$ cat src/rtl/synth_pkg.sv
// Shared definitions for the synthesizer SPI configuration path.
package synth_pkg;

  localparam int unsigned SPI_ADDR_W = 4;
  localparam int unsigned SPI_DATA_W = 16;

  // Register map consumed by synth_top
  localparam int unsigned REG_FREQ = 0;
  localparam int unsigned REG_VOL  = 1;
  localparam int unsigned REG_WAVE = 2;
  localparam int unsigned REG_ENV  = 3;

  typedef enum logic [1:0] {
    IDLE  = 2'd0,
    SHIFT = 2'd1,
    DONE  = 2'd2
  } spi_state_e;

endpackage

$ cat src/rtl/sync_edge.sv
// Multi-flop synchronizers for asynchronous SPI pad inputs.

// Plain SYNC_STAGES-deep synchronizer; INIT is the reset (idle) level.
module sync_bit #(
  parameter int unsigned SYNC_STAGES = 2,
  parameter logic        INIT        = 1'b0
) (
  input  logic clk,
  input  logic rst,
  input  logic din,
  output logic dout
);

  logic [SYNC_STAGES-1:0] sync_q;
  logic [SYNC_STAGES-1:0] sync_d;

  // Shift the raw input through the chain
  always_comb begin
    sync_d = {sync_q[SYNC_STAGES-2:0], din};
  end

  // Chain register, reset to the idle level
  always_ff @(posedge clk) begin
    if (rst) sync_q <= {SYNC_STAGES{INIT}};
    else     sync_q <= sync_d;
  end

  assign dout = sync_q[SYNC_STAGES-1];

endmodule

// Synchronizer plus one history flop giving a single-cycle rising-edge pulse.
module sync_edge #(
  parameter int unsigned SYNC_STAGES = 2
) (
  input  logic clk,
  input  logic rst,
  input  logic din,
  output logic dout,
  output logic rise
);

  logic prev_q;
  logic prev_d;

  sync_bit #(.SYNC_STAGES(SYNC_STAGES), .INIT(1'b0)) u_sync (
    .clk  (clk),
    .rst  (rst),
    .din  (din),
    .dout (dout)
  );

  // Remember last synced level for edge detection
  always_comb begin
    prev_d = dout;
  end

  // History flop
  always_ff @(posedge clk) begin
    if (rst) prev_q <= 1'b0;
    else     prev_q <= prev_d;
  end

  assign rise = dout & ~prev_q;

endmodule

$ cat src/rtl/spi_reg_slave.sv
// Write-only SPI mode-0 slave holding the synthesizer register bank.
module spi_reg_slave
  import synth_pkg::*;
#(
  parameter int unsigned ADDR_W      = SPI_ADDR_W,
  parameter int unsigned DATA_W      = SPI_DATA_W,
  parameter int unsigned NUM_REGS    = 8,
  parameter int unsigned SYNC_STAGES = 2
) (
  input  logic                       clk,
  input  logic                       rst,
  input  logic                       spi_clk,
  input  logic                       spi_mosi,
  input  logic                       spi_nss,
  output logic [NUM_REGS*DATA_W-1:0] regs,
  output logic                       wr_stb,
  output logic [ADDR_W-1:0]          wr_addr,
  output logic                       addr_err
);

  localparam int unsigned FRAME_W = ADDR_W + DATA_W;
  localparam int unsigned CNT_W   = $clog2(FRAME_W + 1);
  localparam logic [CNT_W-1:0]  LAST_BIT = CNT_W'(FRAME_W - 1);
  localparam logic [ADDR_W:0]   REG_LIM  = (ADDR_W + 1)'(NUM_REGS);

  logic sclk_s, sclk_rise, mosi_s, nss_s;

  sync_edge #(.SYNC_STAGES(SYNC_STAGES)) u_sclk (
    .clk  (clk),
    .rst  (rst),
    .din  (spi_clk),
    .dout (sclk_s),
    .rise (sclk_rise)
  );

  sync_bit #(.SYNC_STAGES(SYNC_STAGES), .INIT(1'b0)) u_mosi (
    .clk  (clk),
    .rst  (rst),
    .din  (spi_mosi),
    .dout (mosi_s)
  );

  sync_bit #(.SYNC_STAGES(SYNC_STAGES), .INIT(1'b1)) u_nss (
    .clk  (clk),
    .rst  (rst),
    .din  (spi_nss),
    .dout (nss_s)
  );

  spi_state_e                 state_q, state_d;
  logic [CNT_W-1:0]           cnt_q, cnt_d;
  logic [FRAME_W-1:0]         shift_q, shift_d;
  logic [NUM_REGS*DATA_W-1:0] regs_q, regs_d;
  logic                       wr_stb_q, wr_stb_d;
  logic [ADDR_W-1:0]          wr_addr_q, wr_addr_d;
  logic                       addr_err_q, addr_err_d;

  logic [FRAME_W-1:0] frame;
  logic [ADDR_W-1:0]  f_addr;
  logic [DATA_W-1:0]  f_data;

  // Full frame as seen on the final bit: shifted history plus the current bit
  always_comb begin
    frame  = {shift_q[FRAME_W-2:0], mosi_s};
    f_addr = frame[FRAME_W-1 -: ADDR_W];
    f_data = frame[DATA_W-1:0];
  end

  // Frame FSM, shifter and commit logic; nss high always wins over a clock edge
  always_comb begin
    state_d    = state_q;
    cnt_d      = cnt_q;
    shift_d    = shift_q;
    regs_d     = regs_q;
    wr_stb_d   = 1'b0;
    wr_addr_d  = wr_addr_q;
    addr_err_d = addr_err_q;
    unique case (state_q)
      IDLE: begin
        if (!nss_s) begin
          state_d = SHIFT;
          cnt_d   = '0;
        end
      end
      SHIFT: begin
        if (nss_s) begin
          state_d = IDLE;
        end else if (sclk_rise) begin
          shift_d = frame;
          cnt_d   = cnt_q + CNT_W'(1);
          if (cnt_q == LAST_BIT) begin
            state_d = DONE;
            if ({1'b0, f_addr} < REG_LIM) begin
              for (int unsigned i = 0; i < NUM_REGS; i++) begin
                if (f_addr == i[ADDR_W-1:0]) regs_d[i*DATA_W +: DATA_W] = f_data;
              end
              wr_addr_d = f_addr;
              wr_stb_d  = 1'b1;
            end else begin
              addr_err_d = 1'b1;
            end
          end
        end
      end
      DONE: begin
        if (nss_s) state_d = IDLE;
      end
      default: state_d = IDLE;
    endcase
  end

  // State and register bank
  always_ff @(posedge clk) begin
    if (rst) begin
      state_q    <= IDLE;
      cnt_q      <= '0;
      shift_q    <= '0;
      regs_q     <= '0;
      wr_stb_q   <= 1'b0;
      wr_addr_q  <= '0;
      addr_err_q <= 1'b0;
    end else begin
      state_q    <= state_d;
      cnt_q      <= cnt_d;
      shift_q    <= shift_d;
      regs_q     <= regs_d;
      wr_stb_q   <= wr_stb_d;
      wr_addr_q  <= wr_addr_d;
      addr_err_q <= addr_err_d;
    end
  end

  assign regs     = regs_q;
  assign wr_stb   = wr_stb_q;
  assign wr_addr  = wr_addr_q;
  assign addr_err = addr_err_q;

  // Synced spi_clk level is only consumed through its edge pulse
  logic unused_sclk;
  assign unused_sclk = sclk_s;

endmodule

$ cat config.mk
export PLATFORM = asap7
export DESIGN_NAME = spi_reg_slave
export DESIGN_NICKNAME = d
export VERILOG_FILES = /design/src/rtl/synth_pkg.sv /design/src/rtl/sync_edge.sv /design/src/rtl/spi_reg_slave.sv
export SDC_FILE = /design/constraint.sdc
export NUM_CORES = 1
export LEC_CHECK = 0
export BUFFER_PORTS_ARGS = -buffer_cell BUFx4_ASAP7_75t_R
export CAP_MARGIN = 10
export CORE_MARGIN = 2
export CORE_UTILIZATION = 25
export CORNER = TC
export DETAILED_ROUTE_END_ITERATION = 10
export RECOVER_POWER = 50
export SLEW_MARGIN = 20
export SYNTH_ARGS = -nofsm -noshare
export SYNTH_HDL_FRONTEND = slang
export SYNTH_SLANG_ARGS = --single-unit
$ cat constraint.sdc
# times in ps, capacitances in fF
create_clock -name clk -period 260 [get_ports clk]
set_input_delay 52 -clock clk [delete_from_list [all_inputs] [get_ports clk]]
set_output_delay 52 -clock clk [all_outputs]
set_load 5 [all_outputs]
## Word level (Yosys, flattened, before mapping)

Cells that the tools add are included.

- Register bits: 167
- Bits in latches: 0
- Memory bits (writable): 0
- Memory bits (read-only): 0
- Bits of input ports: 5
- Output and inout port bits: 134
- Logic and storage cells: 71
- Memories kept: 0

- $add $sub $neg: 1
- $mul: 0
- Divide/modulo/power cells: 0
- $lt $le $gt $ge: 1
- Eq/ne operators: 16
- Shift-type cells: 0
- Mux-type cells: 11
- Bitwise gates (word level): 7
- Reduce and logical (&&, ||, !) cells: 17

Operator list:

| operator | number |
|---|---|
| 6-bit AND reduction | 8 |
| 4-bit by 3-bit == test with 1-bit output (second input constant) | 4 |
| 5-bit 2-to-1 mux | 3 |
| 2-bit 2-to-1 mux | 5 |
| 5-bit one-hot mux with 2 select lines | 1 |
| 5-bit AND reduction | 2 |
| 4-bit by 2-bit == test with 1-bit output (second input constant) | 2 |
| 4-bit AND reduction | 2 |
| 2-bit inequality test (second input constant) | 3 |
| 3-bit by 2-bit inequality test with 1-bit output (second input constant) | 2 |
| 1-bit NOT | 6 |
| 2-bit one-hot mux with 3 select lines | 1 |
| 5-bit by 1-bit adder with 5-bit output (second input constant) | 1 |
| 5-bit == test (second input constant) | 1 |
| 5-bit OR reduction | 1 |
| 4-bit by 1-bit == test with 1-bit output (second input constant) | 1 |
| 4-bit zero test | 1 |
| 4-bit < comparator (second input constant) | 1 |
| 3-bit AND reduction | 1 |
| 2-bit by 1-bit == test with 1-bit output (second input constant) | 1 |
| 2-bit == test (second input constant) | 1 |
| 2-bit zero test | 1 |
| 2-bit by 1-bit inequality test with 1-bit output (second input constant) | 1 |
| 2-bit nonzero test | 1 |
| 2 further kinds | 2 |

## Longest topological paths before layout

Gate-level depths: netlist of run 1.

- Depth after elaboration: 5
- Gate-level depth with buffers: 7
- Depth with buffers taken out: 4

## Modules after synthesis

Synthesis of run 1 repeated with hierarchy kept, for this count alone.

- Cell total of the unflattened synthesis: 884
- Area total of the unflattened synthesis: 110.648 um2

Modules (own cells, without submodules):

| module | times used | cells an instance | area each (um2) | seq. area each (um2) |
|---|---|---|---|---|
| spi_reg_slave | 1 | 862 | 107.163 | 46.656 |
| sync_bit (u_mosi ...) | 2 | 6 | 0.919 | 0.583 |
| sync_bit (u_nss) | 1 | 6 | 1.006 | 0.583 |
| sync_edge | 1 | 4 | 0.642 | 0.292 |

## Least setup slack after synthesis of run 1

OpenSTA, ideal clock, no wires.

- Path kind: register to register
- Start point: register cnt_q[0]
- End point: register regs_q[54], in the netlist regs[54]
- Library setup time: 20.8 ps
- Data arrival time: 263.4 ps
- Data required time: 239.2 ps
- Slack: -24.2 ps
- Stages on the path, launching flop included: 8
- Buffers on the path: 3
- Clock period less this slack: 284.2 ps
- Cell sequence: DFFHQNx1 -> OR2x2 -> OR5x1 -> BUFx6f -> OR4x1 -> BUFx6f -> BUFx12f -> AOI211x1

- Cells in the longest elaborated chain, start to end: 2

Ends and longest elaborated chain:

| element | RTL line | RTL |
|---|---|---|
| start: declaration | spi_reg_slave.sv:51 | `logic [CNT_W-1:0] cnt_q, cnt_d;` |
| start signal: assignment | spi_reg_slave.sv:124 | `cnt_q <= cnt_d;` |
| 5-bit == test | spi_reg_slave.sv:91 | `if (cnt_q == LAST_BIT) begin` |
| 6-bit AND reduction (no line) | -- |  |
| end signal: assignment | spi_reg_slave.sv:126 | `regs_q <= regs_d;` |
| end: declaration | spi_reg_slave.sv:53 | `logic [NUM_REGS*DATA_W-1:0] regs_q, regs_d;` |

Every way passes these cells.
A chain may end at the register's enable or synchronous reset.

## Worst setup path after layout of run 1

- Start point: register cnt_q[0]
- End point: register regs_q[127], in the netlist regs[127]

Same word-level chain as after synthesis.

==> results of run 1 <==
==> metal layers <==
metal,track usage,up-vias
M1,-,3142
M6,0,0
M2,0.141,4613
M7,0,-
M5,0.0108,0
M4,0.0266,79
M3,0.108,473
==> timing repair <==
| action | in CTS | in global routing |
|---|---|---|
| endpoints found under the setup margin | 126 | 134 |
| endpoints found under the hold margin | 6 | 1 |
| setup buffers | 0 | 8 |
| resized for setup | 4 | 41 |
| hold buffers | 3 | 1 |
| gates cloned | 0 | 5 |
| pin swaps | 17 | 50 |
==> worst paths after layout <==
check	start	cells after the start	to	slack (ps)
worst min register to register	u_nss.sync_q[0]	1	u_nss.sync_q[1]	41
worst max register to register	cnt_q[0]	5	regs[127]	-12
worst max-delay path	cnt_q[0]	5	regs[127]	-12
worst min-delay path	rst	3	cnt_q[3]	13
==> registers in the layout (all words and copies together), names as in the netlist <==
signal                count
u_sclk.u_sync.sync_q      2
regs                    128
u_sclk.prev_q             1
wr_stb                    1
u_mosi.sync_q             2
wr_addr                   4
addr_err                  1
shift_q                  19
state_q                   2
cnt_q                     5
u_nss.sync_q              2
==> logic make-up after synthesis <==
kind of cell	share of synthesized area
simple gates	0.192
flops	0.424
buf+inv	0.152
compound gates	0.232
==> cells in the final DEF (no fill, tap or decap), types with 2 or more instances in the layout <==
cell type	netlist	final
BUFx2	94	6
BUFx4	0	137
OR2x2	4	4
AND4x1	3	3
OR5x1	2	2
NOR2x1	8	7
CKINVDCx5p33	0	2
OA211x2	21	21
AND3x1	8	8
BUFx24	0	5
OR3x1	6	6
INVx5	0	2
CKINVDCx6p67	0	3
BUFx10	0	2
OR4x1	9	9
NAND2x1	27	26
AND5x2	0	27
AND5x1	130	103
AOI211x1	131	131
AO221x1	2	2
AND2x2	8	7
OA21x2	3	3
BUFx3	0	23
BUFx16f	0	19
BUFx12f	8	2
BUFx6f	9	24
INVx1	162	162
AOI21x1	2	2
AO21x1	3	3
DFFHQNx1	167	166
==> cell type report <==
class                           instances  area share
Tap cell                              156      0.0311
Timing Repair Buffer                  199       0.155
Inverter                              163      0.0489
Multi-Input combinational cell        370       0.367
Clock buffer                           21      0.0467
Sequential cell                       167       0.334
Clock inverter                         11      0.0175
==> per-stage QoR <==
| stage | area, um2 | utilization | setup TNS, ps |
|---|---|---|---|
| 2_1_floorplan | 115 | - | -1382 |
| 3_3_place_gp | 129 | 0.288 | -3.31 |
| 3_5_place_dp | 129 | 0.288 | -11.9 |
| 4_1_cts | 139 | 0.310 | -106 |
| 5_1_grt | 146 | 0.325 | -1202 |
| 6_report | 146 | 0.325 | -668 |
==> worst min-delay path, stage by stage <==
cell	delay, ps
BUFx2	13
BUFx5	26
AOI21x1	11
==> power by group through the flow <==
stage	logic, mW	registers [mW]	clock network, mW
final	0.0311	0.768	0.979
after detailed placement	0.0303	0.791	0
after global routing	0.0326	0.766	1.01
after CTS	0.0311	0.768	0.985
after global placement	0.0303	0.791	0
after floorplan	0.0242	0.790	0
==> flow_metrics.py, run 1 <==
metrics = {
    "routing": {
        "via_count": 8307,
        "drc": 0,
        "wl_um": 3320,
        "vias_per_cell": 7.64,
        "wl_m3_um": 1510,
        "wl_m4_um": 289,
        "ant_nets": 0,
        "drt-pass1-iter-count": 4,
        "top_layer": "M5",
        "wl_m2_um": 1440,
        "wire_per_inst_um": 3.05,
        "drt_iter0_drc": 259,
    },
    "setup_path": {
        "path_class": "reg -> reg",
        "critPathCaptureType": "register",
        "crit_fanout": 16,
        "cp_num_buf_inv": 1,
        "crit_family": "simple AND/OR/NAND/NOR gates",
        "cp_slowest_cell": "OR5x2",
        "crit_required_ps": 317,
        "cp_data_arrival_time_ps": 330,
        "start_kind": "register",
        "crit_chain": "OR2x2, OR5x2, OR4x1, BUFx6f, AOI211x1",
        "slowest_delay_ps": 65,
    },
    "pwr": {
        "p_sw_frac": 0.228,
        "p_int_mw": 1.37,
        "powerDensity_mw_per_mm2": 12200,
        "total_power_mw": 1.78,
        "p_switching_uw": 406,
        "power_frac_clock": 0.551,
        "combinationalPowerShare": 0.017,
        "power_leakage_nw": 148,
        "irDropWorstVdd_uv": 6400,
        "seqPwrFrac": 0.432,
    },
    "cts": {
        "clock-sinks": 167,
        "cts_tree": "done",
        "cts_made_buffers": 17,
        "htree_levels": 4,
        "cts_max_path_buffers": 2,
        "root_buffer": "BUFx8",
        "clk_pin_slew_worst_paths_ps": 15,
        "clock_latency_ps": 80,
    },
    "final_layout": {
        "regArea_um2": 48.7,
        "fillers": 1906,
        "multi_input_area_um2": 53.7,
        "instances_no_fill": 1087,
        "areaGrowthSynthToFinish_pct": 27.3,
        "drive_above_1_share": 0.322,
        "antenna_cells": 0,
        "nets": 923,
    },
    "floorplanning": {
        "die_h_um": 25.4,
        "core_um2": 449,
        "chipWidth_um": 25.4,
        "rows": 78,
        "ios": 139,
        "die-area_um2": 646,
        "initial_core_util": 0.255,
    },
    "grt": {
        "grt_max_degree": 91,
        "grt_overflow": 0,
        "grt_pass1_wl_um": 4680,
        "grt_pass1_vias": 7406,
        "track_usage": 0.0584,
    },
    "synth": {
        "synth_seq_cells": 167,
        "yosysTopAreaCellShare": 0.424,
        "netlist_top_cells_area": "DFFHQNx1 (42%), AOI211x1 (20%), AND5x1 (13%), INVx1 (6.2%), BUFx2 (6.0%)",
        "synth_area_um2": 115,
        "synth_common_cells": "DFFHQNx1 (167), INVx1 (162), AOI211x1 (131), AND5x1 (130), BUFx2 (94)",
        "ys.flop_type": "DFFHQNx1",
        "synth.most_common_cell": "DFFHQNx1",
        "syn_avg_cell_area_um2": 0.142,
        "yosysSeqAreaShare": 0.424,
        "synth_nets": 815,
        "yosysWarnings": 1,
        "async_reset_ff_frac": 0,
        "syn-instance-count": 810,
        "yosys.area.top_type": "DFFHQNx1",
        "ys_types": 24,
    },
    "timing": {
        "period_minus_slack_ps": 272,
        "slew-limit-headroom": 0.536,
        "max_clock_freq_ghz": 3.68,
        "drv_slew": 0,
        "fin_crit_sh": 1.05,
        "hold_slack_ps": 12.7,
        "rsz0062_at_grt": "yes",
        "setup_violations": 121,
        "worst_pin_slew_ps": 149,
        "setup_slack_ps": -12.1,
        "finalHoldViolCount": 0,
        "finClkSkew_ps": 6.59,
    },
    "run": {
        "cap_violations": 0,
    },
    "placed_design": {
        "pre_cts_ws_ps": -3.65,
        "dp_hpwl_um": 2120,
        "gp_congestion": 0.532,
        "io_buffers": 138,
        "dp_cells": 1038,
    },
    "run_status": {
        "outcome": "finished with violations",
        "violations": "negative setup slack",
    },
    "min_path": {
        "hp-class": "in -> reg",
    },
}
Note: power is estimated with default switching activity, not from simulation.
==> run 2: changes to the inputs <==
Settings changed: CORE_UTILIZATION 25 to 40, CTS_CLUSTER_SIZE from default to 12, SETUP_SLACK_MARGIN from default to 30.0.
==> run 2 against run 1 <==
Effect of this change: the run still ends with negative setup slack unresolved; critical path depth unchanged; critical path type unchanged; non-clock buffer count grew 117; sequential power down 0.7%; sequential cell count did not move; cell count is 7.8% higher; wire length down 6.5%.
==> flow_metrics.py, run 2 (same netlist as run 1, synthesis figures left out) <==
metrics = {
    "routing": {
        "via_count": 8702,
        "wl_m2_um": 1240,
        "wl_m4_um": 293,
        "wire_per_inst_um": 2.64,
        "wl_m3_um": 1480,
        "drt_iter0_drc": 305,
        "vias_per_cell": 7.42,
        "drc": 0,
        "ant_nets": 0,
        "wl_um": 3100,
        "drt-pass1-iter-count": 4,
    },
    "run_status": {
        "outcome": "finished with violations",
        "violations": "negative setup slack",
    },
    "floorplanning": {
        "die-area_um2": 438,
        "core_um2": 282,
        "initial_core_util": 0.407,
        "ios": 139,
        "rows": 62,
        "die_h_um": 20.9,
        "chipWidth_um": 20.9,
    },
    "timing": {
        "drv_slew": 0,
        "hold_slack_ps": 9.09,
        "fin_crit_sh": 1.03,
        "finClkSkew_ps": 5.71,
        "finalHoldViolCount": 0,
        "setup_violations": 80,
        "max_clock_freq_ghz": 3.73,
        "period_minus_slack_ps": 268,
        "rsz0062_at_grt": "yes",
        "setup_slack_ps": -8.26,
        "worst_pin_slew_ps": 139,
        "slew-limit-headroom": 0.566,
    },
    "placed_design": {
        "io_buffers": 138,
        "gp_congestion": 0.558,
        "dp_cells": 1000,
        "dp_hpwl_um": 1840,
    },
    "grt": {
        "grt_max_degree": 117,
        "grt_overflow": 0,
        "track_usage": 0.0801,
        "grt_pass1_vias": 7639,
        "grt_pass1_wl_um": 4450,
    },
    "cts": {
        "clk_pin_slew_worst_paths_ps": 17,
        "root_buffer": "BUFx4",
        "cts_max_path_buffers": 2,
        "htree_levels": 4,
        "clock-sinks": 167,
        "cts_tree": "done",
        "cts_made_buffers": 17,
        "clock_latency_ps": 86,
    },
    "run": {
        "cap_violations": 0,
    },
    "setup_path": {
        "slowest_delay_ps": 65,
        "start_kind": "register",
        "crit_top_cell": "BUFx6f",
        "cp_slowest_cell": "OR5x2",
        "crit_family": "simple AND/OR/NAND/NOR gates",
        "cp_num_buf_inv": 2,
        "crit_fanout": 16,
        "path_class": "reg -> reg",
        "critPathCaptureType": "register",
        "cp_data_arrival_time_ps": 336,
        "crit_chain": "BUFx6f, OR5x2, OR4x1, BUFx6f, AOI211x1",
        "crit_required_ps": 328,
    },
    "pwr": {
        "power_leakage_nw": 172,
        "powerDensity_mw_per_mm2": 10000,
        "irDropWorstVdd_uv": 4230,
    },
    "min_path": {
        "hp-class": "in -> reg",
    },
    "final_layout": {
        "instances_no_fill": 1172,
        "antenna_cells": 0,
        "layout_common_cells": "DFFHQNx1 (166), INVx1 (162), BUFx3 (134)",
        "final_util": 0.540,
        "nets": 1040,
        "drive_above_1_share": 0.400,
        "layout_commonest_cell": "DFFHQNx1",
        "fillers": 1435,
        "areaGrowthSynthToFinish_pct": 32.6,
        "largest_reg_flops": 128,
    },
}
==> run 2: cell count changes in the layout (fill, tap and decap cells not counted), moves of 4 or more <==
cell / delta
BUFx4: -129
BUFx3: +111
BUFx12f: +4
NAND2x1: -8
AND5x2: -7
BUFx2: +73
BUFx6f: +60
BUFx10: +18
AND5x1: +7
NAND2x2: +8
BUFx16f: -18
==> run 2: what timing repair did <==
| item | in CTS | in global routing |
|---|---|---|
| setup endpoints to repair | 291 | 292 |
| resized for setup | 108 | 217 |
| setup buffers | 41 | 84 |
| hold endpoints to repair | 15 | 1 |
| hold buffers | 4 | 1 |
| pin swaps | 67 | 44 |
| gates cloned | 5 | 5 |
==> run 2: through the flow <==
stage               TNS, ps  cell area [um2]  total power, mW  worst slack, ps
floorplan             -1381              115            0.814            -17.7
global route           -801              152             1.55            -11.4
detailed placement     -684              127            0.819            -8.09
finish                 -322              152             1.52            -8.26
CTS                   -98.1              143             1.53            -2.96
global placement       -648              127            0.819            -8.40
==> run 2: final cells by class <==
| cell class | instances | area, um2 | area share |
|---|---|---|---|
| clock buffer | 22 | 4.64 | 0.0305 |
| clock inverter | 10 | 1.97 | 0.0129 |
| inverter | 163 | 7.14 | 0.0469 |
| multi-input combinational | 370 | 52.9 | 0.347 |
| sequential | 167 | 48.7 | 0.320 |
| tap | 124 | 3.62 | 0.0238 |
| timing repair buffer | 316 | 33.2 | 0.218 |
==> run 2: worst reg2reg max path: stages (launching register included) <==
cell	delay, ps
DFFHQNx1	59
BUFx6f	26
OR5x2	66
OR4x1	47
BUFx6f	29
AOI211x1	24
==> run 2: worst paths after layout <==
kind / startpoint / depth (start not counted) / end / slack [ps]
setup / recovery: u_sclk.u_sync.sync_q[1] / 5 / regs[123] / -8
hold / removal: spi_clk / 3 / u_sclk.u_sync.sync_q[0] / 9
setup reg to reg: u_sclk.u_sync.sync_q[1] / 5 / regs[123] / -8
hold reg to reg: u_nss.sync_q[0] / 1 / u_nss.sync_q[1] / 46
==> run 2: layer usage <==
layer,global-route usage,vias up,part of all wire
M3,0.152,545,0.48
M6,0,0,0
M7,0,-,0
M5,0.0210,0,0.027
M2,0.187,4682,0.40
M1,-,3376,-
M4,0.0311,99,0.095
==> run 2: where the power goes <==
| part | total, mW | leakage (nW) | switching, mW | internal, mW |
|---|---|---|---|---|
| sequential | 0.763 | 36.6 | 0.00209 | 0.761 |
| clock | 0.729 | 8.42 | 0.331 | 0.399 |
| combinational | 0.0300 | 127 | 0.0219 | 0.00797 |
| total | 1.52 | 172 | 0.355 | 1.17 |
==> run 3: changes to the inputs <==
Settings changed: SETUP_SLACK_MARGIN 30.0 to 5.0.
==> run 3 against run 2 <==
Effect of this change: the run still ends with negative setup slack unresolved; power rose by 6.7%; combinational power barely moved; first-iteration DRC count fell by 4.9%; global-route usage fell by 0.17 points; hold slack got worse by 1.9 ps; design area fell by 9.5%; die area did not move; utilization fell by 5.1 points; clock power rose by 14%; largest power group is now the clock network.
==> flow_metrics.py, run 3 (same netlist as run 1, synthesis figures left out) <==
metrics = {
    "run_status": {
        "outcome": "finished with violations",
        "violations": "negative setup slack",
    },
    "placed_design": {
        "gp_congestion": 0.544,
        "pre_cts_ws_ps": -3.99,
        "dp_hpwl_um": 1850,
        "io_buffers": 138,
    },
    "min_path": {
        "hp-class": "in -> reg",
    },
    "final_layout": {
        "antenna_cells": 0,
        "areaGrowthSynthToFinish_pct": 20.0,
        "drive_above_1_share": 0.298,
        "nets": 922,
        "largest_reg_flops": 128,
        "layout_common_cells": "DFFHQNx1 (166), INVx1 (161), BUFx4 (138)",
        "layout_commonest_cell": "DFFHQNx1",
    },
    "cts": {
        "clk_pin_slew_worst_paths_ps": 20,
        "clock-sinks": 167,
        "cts_max_path_buffers": 2,
        "clock_latency_ps": 86,
        "htree_levels": 4,
        "root_buffer": "BUFx4",
        "cts_made_buffers": 17,
        "cts_tree": "done",
    },
    "timing": {
        "worst_pin_slew_ps": 210,
        "slew-limit-headroom": 0.343,
        "setup_violations": 86,
        "hold_slack_ps": 7.22,
        "drv_slew": 0,
        "rsz0062_at_grt": "yes",
        "max_clock_freq_ghz": 3.75,
        "fin_crit_sh": 1.02,
        "period_minus_slack_ps": 266,
        "finClkSkew_ps": 6.40,
        "setup_slack_ps": -6.32,
        "finalHoldViolCount": 0,
    },
    "routing": {
        "drt-pass1-iter-count": 4,
        "wl_m4_um": 236,
        "ant_nets": 0,
        "wl_m3_um": 1320,
        "drc": 0,
        "via_count": 8203,
        "wl_um": 2890,
        "drt_iter0_drc": 290,
        "wire_per_inst_um": 2.74,
        "vias_per_cell": 7.78,
        "wl_m2_um": 1240,
    },
    "setup_path": {
        "crit_fanout": 28,
        "crit_required_ps": 335,
        "critPathCaptureType": "register",
        "path_class": "reg -> reg",
        "start_kind": "register",
        "cp_data_arrival_time_ps": 341,
    },
    "pwr": {
        "power_leakage_nw": 140,
        "combinationalPowerShare": 0.018,
        "power_frac_clock": 0.511,
        "irDropWorstVdd_uv": 4520,
        "powerDensity_mw_per_mm2": 11800,
        "seqPwrFrac": 0.470,
        "p_int_mw": 1.29,
        "p_switching_uw": 338,
        "p_sw_frac": 0.208,
    },
    "grt": {
        "grt_pass1_wl_um": 4360,
        "track_usage": 0.0785,
        "grt_max_degree": 98,
        "grt_pass1_vias": 7421,
        "grt_overflow": 0,
    },
    "run": {
        "cap_violations": 0,
    },
    "floorplanning": {
        "ios": 139,
        "chipWidth_um": 20.9,
        "core_um2": 282,
        "initial_core_util": 0.407,
        "die-area_um2": 438,
        "rows": 62,
        "die_h_um": 20.9,
    },
}
## run 3: changes by cell type in the layout (fill, tap and decap cells not counted), sizes merged
| cell | previous run | this run |
|---|---|---|
| INV | 169 | 166 |
| BUF | 338 | 225 |
| CKINVDC | 4 | 2 |
## run 3: final timing paths
check	slack, ps	cells after the start	startpoint	to
worst max-delay path	-6	6	cnt_q[4]	regs[41]
worst min-delay path	7	3	spi_mosi	u_mosi.sync_q[0]
worst max register to register	-6	6	cnt_q[4]	regs[41]
worst min register to register	46	1	u_nss.sync_q[0]	u_nss.sync_q[1]
## run 3: cell type report
cell class | instances | area, um2
Tap cell | 124 | 3.62
Multi-Input combinational cell | 370 | 49.7
Fill cell | 1417 | 144
Timing Repair Buffer | 198 | 21.3
Inverter | 163 | 7.16
Sequential cell | 167 | 48.7
Clock buffer | 27 | 6.23
Clock inverter | 5 | 0.977
## run 3: layer usage
metal / vias to the layer above / global-route usage / part of all wire
M7: - / 0 / 0
M3: 491 / 0.147 / 0.46
M4: 93 / 0.0248 / 0.082
M2: 4479 / 0.193 / 0.43
M6: 0 / 0 / 0
M5: 0 / 0.0177 / 0.029
M1: 3140 / - / -
## run 3: critical path, cell delays in order, from the launching register on
cell      delay [ps]
DFFHQNx1          63
INVx1             26
AND5x2            48
BUFx6f            25
BUFx12f           20
AND5x1            47
AOI211x1          13
## run 3: timing repair
item	4_1_cts	5_1_grt
gates resized for setup	13	9
setup buffers	9	0
hold buffers	4	1
pin swaps	2	33
setup endpoints to repair	134	140
hold endpoints to repair	6	1
gates cloned	3	0
## run 3: metrics by stage
stage | TNS, ps | power, mW | std cells | util | area, um2
floorplan | -1382 | 0.814 | 810 | - | 115
global placement | -8.95 | 0.820 | 1005 | 0.452 | 128
detailed placement | -28.2 | 0.820 | 1005 | 0.452 | 128
CTS | 0 | 1.63 | 1053 | 0.487 | 137
global route | -891 | 1.65 | 1054 | 0.488 | 138
finish | -207 | 1.62 | 1054 | 0.488 | 138
## run 3: power groups by stage
stage	sequential [mW]	combinational [mW]	clock (mW)
6_report	0.764	0.0298	0.831
3_3_place_gp	0.791	0.0287	0
2_1_floorplan	0.790	0.0242	0
3_5_place_dp	0.791	0.0286	0
4_1_cts	0.765	0.0303	0.835
5_1_grt	0.762	0.0313	0.857
